## config.mk

```make
export PLATFORM = asap7
export DESIGN_NAME = aim_dispatch_queue
export DESIGN_NICKNAME = d
export VERILOG_FILES = /design/src/rtl/aim_dispatch_queue.sv
export SDC_FILE = /design/constraint.sdc
export NUM_CORES = 1
export LEC_CHECK = 0
export ABC_AREA = 1
export BUFFER_PORTS_ARGS = -buffer_cell BUFx2_ASAP7_75t_R
export CORE_ASPECT_RATIO = 1.2
export CORE_MARGIN = 1.5
export CORE_UTILIZATION = 55
export CORNER = TC
export CTS_BUF_LIST = BUFx2_ASAP7_75t_R BUFx4_ASAP7_75t_R BUFx8_ASAP7_75t_R
export DETAILED_ROUTE_END_ITERATION = 16
export GPL_ROUTABILITY_DRIVEN = 0
export PLACE_DENSITY = 0.87
export SYNTH_ARGS = -nofsm -noshare
export SYNTH_HDL_FRONTEND = slang
export SYNTH_SLANG_ARGS = --single-unit
```

## constraint.sdc

```tcl
# times in ps, capacitances in fF
create_clock -name clk -period 790 [get_ports clk]
set_clock_uncertainty 20 [all_clocks]
set_input_delay 118.5 -clock clk [delete_from_list [all_inputs] [get_ports clk]]
set_output_delay 118.5 -clock clk [all_outputs]
set_load 5 [all_outputs]
```

## src/rtl/aim_dispatch_queue.sv

```systemverilog
// Dispatch stage behind the AIM decoder: steers each decoded instruction into an
// AI or graphics FIFO, drops and counts instructions that belong to neither class.
module aim_dispatch_queue #(
    parameter int DEPTH = 4,
    parameter int CNT_W = 16,
    localparam int LVL_W = $clog2(DEPTH + 1)
) (
    input  logic             clk,
    input  logic             rst_n,
    input  logic             flush,
    input  logic             in_valid,
    output logic             in_ready,
    input  logic             in_is_ai,
    input  logic             in_is_gfx,
    input  logic [5:0]       in_opcode,
    input  logic [3:0]       in_type,
    input  logic [7:0]       in_src,
    input  logic [7:0]       in_dst,
    input  logic [7:0]       in_imm,
    output logic             ai_valid,
    input  logic             ai_ready,
    output logic [33:0]      ai_payload,
    output logic             gfx_valid,
    input  logic             gfx_ready,
    output logic [33:0]      gfx_payload,
    output logic [LVL_W-1:0] ai_level,
    output logic [LVL_W-1:0] gfx_level,
    output logic             illegal_pulse,
    output logic [CNT_W-1:0] ai_count,
    output logic [CNT_W-1:0] gfx_count,
    output logic [CNT_W-1:0] illegal_count
);

    localparam int PTR_W = $clog2(DEPTH);
    localparam int PAY_W = 34;

    // Index 0 is the AI class, index 1 the graphics class.
    logic [1:0]       cls_sel;
    logic             is_illegal;
    logic             accept;
    logic [PAY_W-1:0] in_word;
    logic [1:0]       full;
    logic [1:0]       push;
    logic [1:0]       pop;
    logic [1:0]       out_ready;
    logic [1:0]       out_valid;
    logic [PAY_W-1:0] head [2];
    logic [LVL_W-1:0] level [2];
    logic [CNT_W-1:0] hand_cnt [2];

    logic             illegal_pulse_reg;
    logic [CNT_W-1:0] illegal_cnt_reg;

    assign cls_sel    = {in_is_gfx & ~in_is_ai, in_is_ai & ~in_is_gfx};
    assign is_illegal = ~(cls_sel[0] | cls_sel[1]);
    assign in_word    = {in_opcode, in_type, in_src, in_dst, in_imm};
    assign out_ready  = {gfx_ready, ai_ready};

    // Ready depends only on the class of the offered word, never on a pop this cycle.
    always_comb begin
        in_ready = 1'b0;
        if (!flush) begin
            if (cls_sel[0])
                in_ready = ~full[0];
            else if (cls_sel[1])
                in_ready = ~full[1];
            else
                in_ready = 1'b1;
        end
    end

    assign accept = in_valid & in_ready;
    assign push   = {2{accept}} & cls_sel;

    for (genvar gi = 0; gi < 2; gi++) begin : g_fifo
        logic [PAY_W-1:0] mem_reg [DEPTH];
        logic [PTR_W-1:0] wr_ptr_reg;
        logic [PTR_W-1:0] rd_ptr_reg;
        logic [LVL_W-1:0] level_reg;
        logic [CNT_W-1:0] cnt_reg;

        assign full[gi]      = (level_reg == LVL_W'(DEPTH));
        assign out_valid[gi] = (level_reg != '0) & ~flush;
        assign pop[gi]       = out_valid[gi] & out_ready[gi];
        assign head[gi]      = mem_reg[rd_ptr_reg];
        assign level[gi]     = level_reg;
        assign hand_cnt[gi]  = cnt_reg;

        always_ff @(posedge clk) begin
            if (push[gi])
                mem_reg[wr_ptr_reg] <= in_word;
        end

        always_ff @(posedge clk) begin
            if (!rst_n) begin
                wr_ptr_reg <= '0;
                rd_ptr_reg <= '0;
                level_reg  <= '0;
                cnt_reg    <= '0;
            end else if (flush) begin
                wr_ptr_reg <= '0;
                rd_ptr_reg <= '0;
                level_reg  <= '0;
            end else begin
                if (push[gi])
                    wr_ptr_reg <= wr_ptr_reg + PTR_W'(1);
                if (pop[gi])
                    rd_ptr_reg <= rd_ptr_reg + PTR_W'(1);
                if (push[gi] && !pop[gi])
                    level_reg <= level_reg + LVL_W'(1);
                else if (!push[gi] && pop[gi])
                    level_reg <= level_reg - LVL_W'(1);
                if (pop[gi] && cnt_reg != '1)
                    cnt_reg <= cnt_reg + CNT_W'(1);
            end
        end
    end

    // Flush forces in_ready low, so no illegal word is accepted in a flush cycle.
    always_ff @(posedge clk) begin
        if (!rst_n) begin
            illegal_pulse_reg <= 1'b0;
            illegal_cnt_reg   <= '0;
        end else begin
            illegal_pulse_reg <= accept & is_illegal;
            if (accept && is_illegal && illegal_cnt_reg != '1)
                illegal_cnt_reg <= illegal_cnt_reg + CNT_W'(1);
        end
    end

    assign ai_valid      = out_valid[0];
    assign gfx_valid     = out_valid[1];
    assign ai_payload    = head[0];
    assign gfx_payload   = head[1];
    assign ai_level      = level[0];
    assign gfx_level     = level[1];
    assign ai_count      = hand_cnt[0];
    assign gfx_count     = hand_cnt[1];
    assign illegal_pulse = illegal_pulse_reg;
    assign illegal_count = illegal_cnt_reg;

endmodule

```

==> run_results.csv, run 1 <==
group,metric,value,unit
clocking,clk_pin_slew_worst_paths,16,ps
floorplanning,pin_count,168,
routing,drc,0,
critical_path,cp.arrival,427,ps
sta,min_period,566.0,ps
hold_path,hold_path_depth,1,
logic_synthesis,netlist_area,227.1,um^2
logic_synthesis,syn_inst,1745,
sta,setup_viol,0,
critical_path,cp_top_family,"buffers and inverters",
floorplanning,rows,81,
finish,final_cells,2044,
placed_design,hpwl,2875,um
routing,vias,14910,
grt,grt_pass1_wl,7010,um
clocking,ctsResizeCount,0,
critical_path,rrSetupSlack,316,ps
critical_path,cp_max_fo,35,
hold_path,hold_path.class,"reg2reg",
logic_synthesis,synth_seq_cells,339,
critical_path,crit_type,"reg2out",
routing,postRouteWirelength,4429,um
finish,layout.nets,1895,
clocking,postCtsSetupRepairBufs,0,
sta,fin_tns_setup,0,ps
logic_synthesis,syn-num-nets,1787,
routing,vias_per_cell,7.293,
clocking,htreeDepth,2,
critical_path,r2r_cells,10,
logic_synthesis,synth_area_leader_cell,"DFFHQNx1",
floorplanning,initial_core_util,56.06,%
logic_synthesis,synth_area_leaders,"DFFHQNx1, AO21x1, NOR2x1, NAND2x1, AOI21x1",
outcome,outcome,"finished clean",
routing,top_layer_used,"M5",
clocking,cts_tree,"built",
finish,most-common-layout-cells,"AO21x1, DFFHQNx1, NOR2x1",
critical_path,slowest_delay,66,ps
hold_path,min_to,"illegal_count[15]$_SDFFE_PN0P_",
routing,wl_m4,444,um
logic_synthesis,postSynth.asyncResetShare,0,%
critical_path,critPathLaunchType,"flip-flop",
critical_path,cp.required,652,ps
floorplanning,die_x,21.55,um
placed_design,dp.cells,1973,
sta,worstMarginPinSlew,284.7,ps
routing,ant_nets,0,
grt,grt_overflow,0,
grt,grt_max_degree,70,
sta,slew_violations,0,
placed_design,io_buffers,167,
pwr,powerDensity,5010,mW/mm^2
sta,fin_crit_sh,71.64,%
clocking,cts-buffers-inserted,40,
hold_path,min_from,"illegal_count[15]$_SDFFE_PN0P_",
grt,grt_pass1_vias,14200,
finish,area_growth,8.211,%
job,max_cap_violations,0,
clocking,clock_latency,83,ps
finish,fillers,2007,
routing,wire_per_inst,2.167,um
finish,drive_gt1_share,20.24,%
routing,drt_iter0_drc,230,
clocking,cts_root_buf,"BUFx8",
placed_design,place_ws,272.3,ps
logic_synthesis,yosysTopAreaCellShare,43.53,%
sta,finalHoldViolations,0,
routing,drt-m2-wl,1619,um
finish,largest_reg_flops,272,
sta,fmax,1.767,GHz
sta,fin_ws,224.0,ps
clocking,clockBufferDepth,3,
finish,utilization,60.67,%
routing,firstDrtPassIters,4,
finish,antenna_cells,0,
critical_path,cp_cell_sequence,"BUFx3 -> INVx1 -> BUFx3 -> AO21x1 -> AO21x1 -> NAND2x1 -> BUFx2",
logic_synthesis,seq_area_frac_synth,43.53,%
sta,rsz0062_at_grt,"false",
critical_path,cpMaxStageDelayCell,"INVx1",
logic_synthesis,avgSynthCellArea,0.1301,um^2
sta,hold_ws,34.40,ps
floorplanning,core,405.1,um^2
critical_path,r2r_start,"gfx_level[0]$_SDFFE_PP0P_",
logic_synthesis,ys.warnings.count,1,
clocking,cts_hold_buf,0,
logic_synthesis,ys_types,31,
sta,max_slew_margin,11.02,%
floorplanning,die_y,25.26,um
logic_synthesis,synth_flop_cell,"DFFHQNx1",
pwr,p_leak,220.5,nW
critical_path,cp_num_buf_inv,4,
critical_path,regToRegEndpoint,"g_fifo[1].mem_reg[1][24]$_DFFE_PP_",
finish,final_common_cell,"AO21x1",
routing,m3_wirelength,2218,um
floorplanning,die_area,544.3,um^2
grt,gr-usage-all-layers,9.656,%
pwr,ir_worst_vdd,1660,uV
clocking,cts_sinks,339,
critical_path,cp-end-kind,"primary output",
[metrics by stage]
stage / cell area, um^2 / total power, mW
5_1_grt: 245.7 / 1.263
3_5_place_dp: 234.9 / 0.8172
2_1_floorplan: 227.1 / 0.7682
3_3_place_gp: 234.9 / 0.8154
4_1_cts: 245.7 / 1.237
6_report: 245.7 / 1.231
[kinds of logic after synthesis]
kind of cell	count (synthesis)	share of synthesized area [%]
buf+inv	200	6.414
simple gates	538	22.25
xor+xnor	29	2.048
flops	339	43.53
compound gates	639	25.76
[how the worst max path moves through the flow]
| stage | to | cells after the start | start |
|---|---|---|---|
| 2_1_floorplan | illegal_count[1]$_SDFFE_PN0P_ | 10 | in_is_ai |
| 3_3_place_gp | g_fifo[1].mem_reg[1][24]$_DFFE_PP_ | 11 | in_is_ai |
| 3_5_place_dp | g_fifo[1].mem_reg[1][26]$_DFFE_PP_ | 11 | in_is_ai |
| 4_1_cts | gfx_payload[10] | 7 | flip-flop |
| 5_1_grt | gfx_payload[30] | 7 | flip-flop |
| 6_report | gfx_payload[30] | 7 | flip-flop |
[worst register-to-register path, stage by stage (launching register included)]
cell	delay [ps]
DFFHQNx1	71
NAND2x1	27
NOR2x1	14
AOI21x1	24
NAND3x2	23
NOR2x2	32
NAND2x2	20
NOR2x2	86
BUFx3	103
NOR2x1	21
AO21x1	24
[power by group]
group | internal [mW] | switching (mW)
clock | 0.254 | 0.177
combinational | 0.102 | 0.110
sequential | 0.564 | 0.0240
total | 0.921 | 0.311
[final cells by class]
cell class / count / area [um^2] / area share (%)
multi-input combinational: 1206 / 113.7 / 46.26
clock inverter: 3 / 0.2187 / 0.08899
inverter: 82 / 3.849 / 1.566
clock buffer: 68 / 10.67 / 4.343
tap: 162 / 4.724 / 1.922
timing repair buffer: 184 / 13.72 / 5.583
sequential: 339 / 98.88 / 40.24
[routing by layer]
layer,vias up,track usage (%)
M1,5968,-
M2,8015,21.09
M3,772,20.40
M4,151,3.210
M5,0,2.307
M6,0,0
M7,-,0
[cells in the mapped netlist, drive strengths merged (14+ instances only)]
library cell and n:
AND2 14, AND3 16, AO21 569, AOI21 49, BUF 118, DFFHQN 339
INV 82, NAND2 134, NAND3 19, NOR2 335, OAI21 20, XOR2 28
Power figures use the tool's default switching activity.
==> inputs of run 2 (changes only) <==
Clock period 790 ps to 570 ps, I/O delays scaled along.
==> run 2 against run 1 <==
Against the previous run:
- combinational power grew 37%
- critical path depth is 2 lower
- clock power grew 29%
- first-iteration DRC count up 54%
- worst hold slack worse by 18 ps
- critical path type unchanged
- via count up 0.97%
- final area fell by 0.30%
- setup slack lost 150 ps
- sequential share of layout area grew 0.12 points
- core utilization shrank 0.18 points
- highest routed layer unchanged
==> run_results.csv, run 2 (same netlist as run 1, synthesis figures left out) <==
group,metric,value,unit
critical_path,cp_cell_sequence,"INVx2 -> AO21x1 -> AO21x1 -> NAND2x1 -> BUFx2",
grt,grt_max_degree,70,
clocking,cts_tree,"built",
finish,fillers,1982,
placed_design,place_ws,109.4,ps
grt,grt_overflow,0,
finish,layout.nets,1895,
placed_design,placed_area,235.1,um^2
placed_design,io_buffers,167,
routing,vias,15050,
hold_path,hold_path.class,"in2reg",
grt,gr-usage-all-layers,10.19,%
critical_path,path_depth,5,
finish,utilization,60.49,%
sta,setup_viol,0,
sta,fmax,2.009,GHz
clocking,cts-buffers-inserted,40,
floorplanning,die_area,544.3,um^2
clocking,cts_hold_buf,0,
finish,design_area,245.0,um^2
sta,finalHoldViolations,0,
floorplanning,die_x,21.55,um
clocking,htreeDepth,2,
routing,wire_per_inst,2.309,um
finish,most-common-layout-cells,"AO21x1, DFFHQNx1, NOR2x1",
routing,ant_nets,0,
routing,m3_wirelength,2329,um
finish,final_cells,2044,
placed_design,hpwl,3122,um
finish,area_growth,7.890,%
sta,fin_tns_setup,0,ps
finish,final_common_cell,"AO21x1",
hold_path,hold_path_depth,2,
grt,grt_pass1_vias,14030,
critical_path,cp_top_family,"buffers and inverters",
critical_path,slowest_delay,69,ps
finish,largest_reg_flops,272,
routing,drt-m2-wl,1691,um
floorplanning,rows,81,
critical_path,cp.arrival,392,ps
pwr,power.total,1.663,mW
outcome,outcome,"finished clean",
sta,fin_ws,72.35,ps
grt,grt_pass1_wl,7309,um
sta,rsz0062_at_grt,"false",
clocking,cts_root_buf,"BUFx8",
pwr,ir_worst_vdd,2127,uV
routing,top_layer_used,"M5",
critical_path,cp-end-kind,"primary output",
routing,drt_iter0_drc,354,
critical_path,critPathLaunchType,"flip-flop",
floorplanning,core,405.1,um^2
floorplanning,initial_core_util,56.06,%
clocking,clk_pin_slew_worst_paths,15,ps
floorplanning,pin_count,168,
clocking,clockBufferDepth,3,
routing,drc,0,
clocking,cts_sinks,339,
pwr,powerDensity,6789,mW/mm^2
critical_path,cp_max_fo,68,
finish,antenna_cells,0,
sta,min_period,497.6,ps
sta,worstMarginPinSlew,312.7,ps
routing,firstDrtPassIters,4,
clocking,clock_latency,83,ps
critical_path,cpMaxStageDelayCell,"INVx2",
sta,hold_ws,15.90,ps
routing,wl_m4,532,um
sta,fin_crit_sh,87.31,%
critical_path,r2r_start,"ai_count[1]$_SDFFE_PN0P_",
critical_path,cp_num_buf_inv,2,
critical_path,crit_type,"reg2out",
routing,postRouteWirelength,4720,um
hold_path,min_from,"in_src[1]",
job,max_cap_violations,0,
floorplanning,die_y,25.26,um
sta,slew_violations,0,
routing,vias_per_cell,7.363,
critical_path,r2r_cells,10,
critical_path,rrSetupSlack,164,ps
finish,drive_gt1_share,20.30,%
critical_path,crit_top_cell,"AO21x1",
sta,max_slew_margin,2.290,%
critical_path,cp.required,465,ps
pwr,p_leak,219.8,nW
placed_design,dp.cells,1973,
-- run 2: layer usage --
layer  vias up  GRT usage [%]
M1        5968              -
M2        8051          22.40
M3         878          21.19
M4         153          3.525
M5           0          2.548
M6           0              0
M7           -              0
-- run 2: where the power goes --
group	internal (mW)	switching, mW	total [mW]
registers	0.782	0.0368	0.819
logic	0.141	0.149	0.291
clock network	0.307	0.247	0.554
-- run 2: final cells by class --
cell class | instances | area (um^2) | area share (%)
timing repair buffer | 184 | 14.01 | 5.719
clock inverter | 7 | 0.4957 | 0.2023
inverter | 82 | 3.864 | 1.577
multi-input combinational | 1206 | 113.7 | 46.40
clock buffer | 64 | 9.360 | 3.820
sequential | 339 | 98.88 | 40.36
tap | 162 | 4.724 | 1.928
-- run 2: repair_timing --
| action | CTS | global route |
|---|---|---|
| endpoints found under the setup margin | 0 | 1 |
| setup buffers | 0 | 0 |
| resized for setup | 0 | 1 |
-- run 2: worst reg2reg max path, stage delays in order (launching register included) --
cell	delay, ps
DFFHQNx1	67
NOR2x2	22
NAND2x2	17
NOR2x2	20
NAND2x2	21
NOR3x2	24
NAND2x2	16
OAI21x1	124
INVx1	33
OAI21x1	20
AOI21x1	12
-- run 2: path summary, 6_finish.rpt --
check                                       endpoint
setup / recovery                       ai_payload[5]
hold / removal    g_fifo[0].mem_reg[3][17]$_DFFE_PP_
setup reg to reg           ai_count[13]$_SDFFE_PN0P_
hold reg to reg       illegal_count[15]$_SDFFE_PN0P_
==> inputs of run 3 (changes only) <==
Settings changed: CORE_ASPECT_RATIO 1.2 to default, CORE_UTILIZATION 55 to 49, PLACE_DENSITY 0.87 to 0.68.
==> run 3 against run 2 <==
Against the previous run:
- register-to-register slack lost 9 ps
- critical path depth grew 1
- final area grew 0.61%
- global-route usage shrank 1.4 points
- worst hold slack lost 0.80 ps
- clock power grew 12%
- combinational power grew 1%
- wire length shrank 4.9%
- die area grew 11%
- largest cell class unchanged
==> run_results.csv, run 3 (same netlist as run 1, synthesis figures left out) <==
group,metric,value,unit
routing,drt_iter0_drc,298,
critical_path,critPathLaunchType,"flip-flop",
critical_path,cp-end-kind,"primary output",
routing,postRouteWirelength,4488,um
clocking,clockBufferDepth,3,
routing,drc,0,
clocking,clk_pin_slew_worst_paths,15,ps
grt,grtUsagem3,16.79,%
floorplanning,die_y,24.53,um
clocking,cts-buffers-inserted,42,
placed_design,io_buffers,167,
clocking,cts_root_buf,"BUFx8",
finish,final_common_cell,"AO21x1",
critical_path,slowest_delay,65,ps
routing,wire_per_inst,2.192,um
critical_path,cp.arrival,384,ps
pwr,seqPwrFrac,47.1,%
finish,design_area,246.5,um^2
pwr,power.share.switching,25.27,%
routing,firstDrtPassIters,4,
placed_design,hpwl,2837,um
clocking,cts_hold_buf,0,
sta,finalHoldViolations,0,
floorplanning,die_x,24.53,um
hold_path,hold_path.class,"in2reg",
grt,grt_max_degree,70,
placed_design,placed_area,235.0,um^2
finish,area_growth,8.545,%
critical_path,cp.required,465,ps
finish,largest_reg_flops,272,
sta,worstMarginPinSlew,275.5,ps
critical_path,cp_max_fo,37,
floorplanning,rows,79,
routing,vias,14690,
sta,min_period,489.1,ps
critical_path,cp_cell_sequence,"INVx2 -> BUFx3 -> AO21x1 -> AO21x1 -> NAND2x1 -> BUFx2",
pwr,power.internal,1.292,mW
critical_path,crit_top_cell,"AO21x1",
grt,grt_overflow,0,
sta,rsz0062_at_grt,"false",
finish,layout.nets,1897,
grt,grt_pass1_vias,13400,
pwr,ir_worst_vdd,3729,uV
grt,gr-usage-all-layers,8.741,%
sta,fin_tns_setup,0,ps
sta,fin_crit_sh,85.80,%
outcome,outcome,"finished clean",
clocking,cts_sinks,339,
critical_path,crit_type,"reg2out",
floorplanning,pin_count,168,
sta,setup_viol,0,
pwr,power_switching,0.4369,mW
grt,gr-usage-m4,3.298,%
critical_path,cpMaxStageDelayCell,"BUFx3",
sta,max_slew_margin,13.90,%
clocking,htreeDepth,2,
clocking,postCtsSetupRepairBufs,0,
floorplanning,core,458.4,um^2
routing,ant_nets,0,
grt,top_usage_layer,"M2",
finish,antenna_cells,0,
pwr,p_leak,222.0,nW
clocking,ctsResizeCount,0,
grt,grt_pass1_wl,7020,um
routing,vias_per_cell,7.176,
grt,grt_use_m2,20.68,%
job,max_cap_violations,0,
pwr,powerDensity,7015,mW/mm^2
sta,slew_violations,0,
pwr,clockPowerShare,35.8,%
clocking,clock_latency,85,ps
finish,drive_gt1_share,20.54,%
pwr,pwr-share-comb,17.0,%
floorplanning,initial_core_util,49.54,%
clocking,cts_tree,"built",
floorplanning,die_area,601.6,um^2
critical_path,cp_top_family,"buffers and inverters",
critical_path,cp_num_buf_inv,3,
sta,fmax,2.045,GHz
finish,most-common-layout-cells,"AO21x1, DFFHQNx1, NOR2x1",
## run 3: cell count changes in the layout (fill, tap and decap cells not counted)
| cell | previous run | this run |
|---|---|---|
| INVx4 | 2 | 0 |
| INVx1 | 65 | 66 |
| BUFx8 | 46 | 57 |
| INVx2 | 18 | 16 |
| INVx3 | 4 | 3 |
## run 3: layer usage
metal	vias up	wire length [um]
M7	-	0
M6	0	0
M5	0	145
M4	149	443
M3	633	2054
M2	7931	1845
M1	5977	-
## run 3: power groups by stage
stage               clock network, mW  logic [mW]  registers (mW)
global placement                    0       0.296           0.836
floorplan                           0       0.231           0.833
finish                          0.620       0.295           0.815
detailed placement                  0       0.297           0.836
CTS                             0.628       0.298           0.815
global route                    0.653       0.308           0.817
## run 3: area by class of cell
class | instances | area [um^2]
fillers | 2431 | 211.9
inverters | 82 | 3.849
multi-input cells | 1206 | 113.7
clock inverters | 3 | 0.1895
repair buffers | 184 | 14.01
well taps | 158 | 4.607
flip-flops and latches | 339 | 98.88
clock buffers | 75 | 11.28
## run 3: worst paths after layout
kind	startpoint	end	slack (ps)	depth (start not counted)
hold reg to reg	ai_count[15]$_SDFFE_PN0P_	ai_count[15]$_SDFFE_PN0P_	34	1
setup reg to reg	gfx_level[0]$_SDFFE_PP0P_	g_fifo[1].mem_reg[1][24]$_DFFE_PP_	155	10
hold / removal	in_src[1]	g_fifo[0].mem_reg[2][17]$_DFFE_PP_	15	2
setup / recovery	flip-flop	gfx_payload[16]	81	6
## run 3: per-stage QoR
| stage | power (mW) | hold WS (ps) | util [%] | setup WS, ps | instances |
|---|---|---|---|---|---|
| finish | 1.729 | 15.10 | 53.77 | 80.92 | 2047 |
| global route | 1.778 | 10.02 | 53.77 | 59.60 | 2047 |
| global placement | 1.131 | 33.71 | 51.27 | 140.2 | 1969 |
| floorplan | 1.065 | 32.04 | - | 223.6 | 1745 |
| CTS | 1.740 | 9.776 | 53.77 | 76.52 | 2047 |
| detailed placement | 1.132 | 33.80 | 51.27 | 133.1 | 1969 |
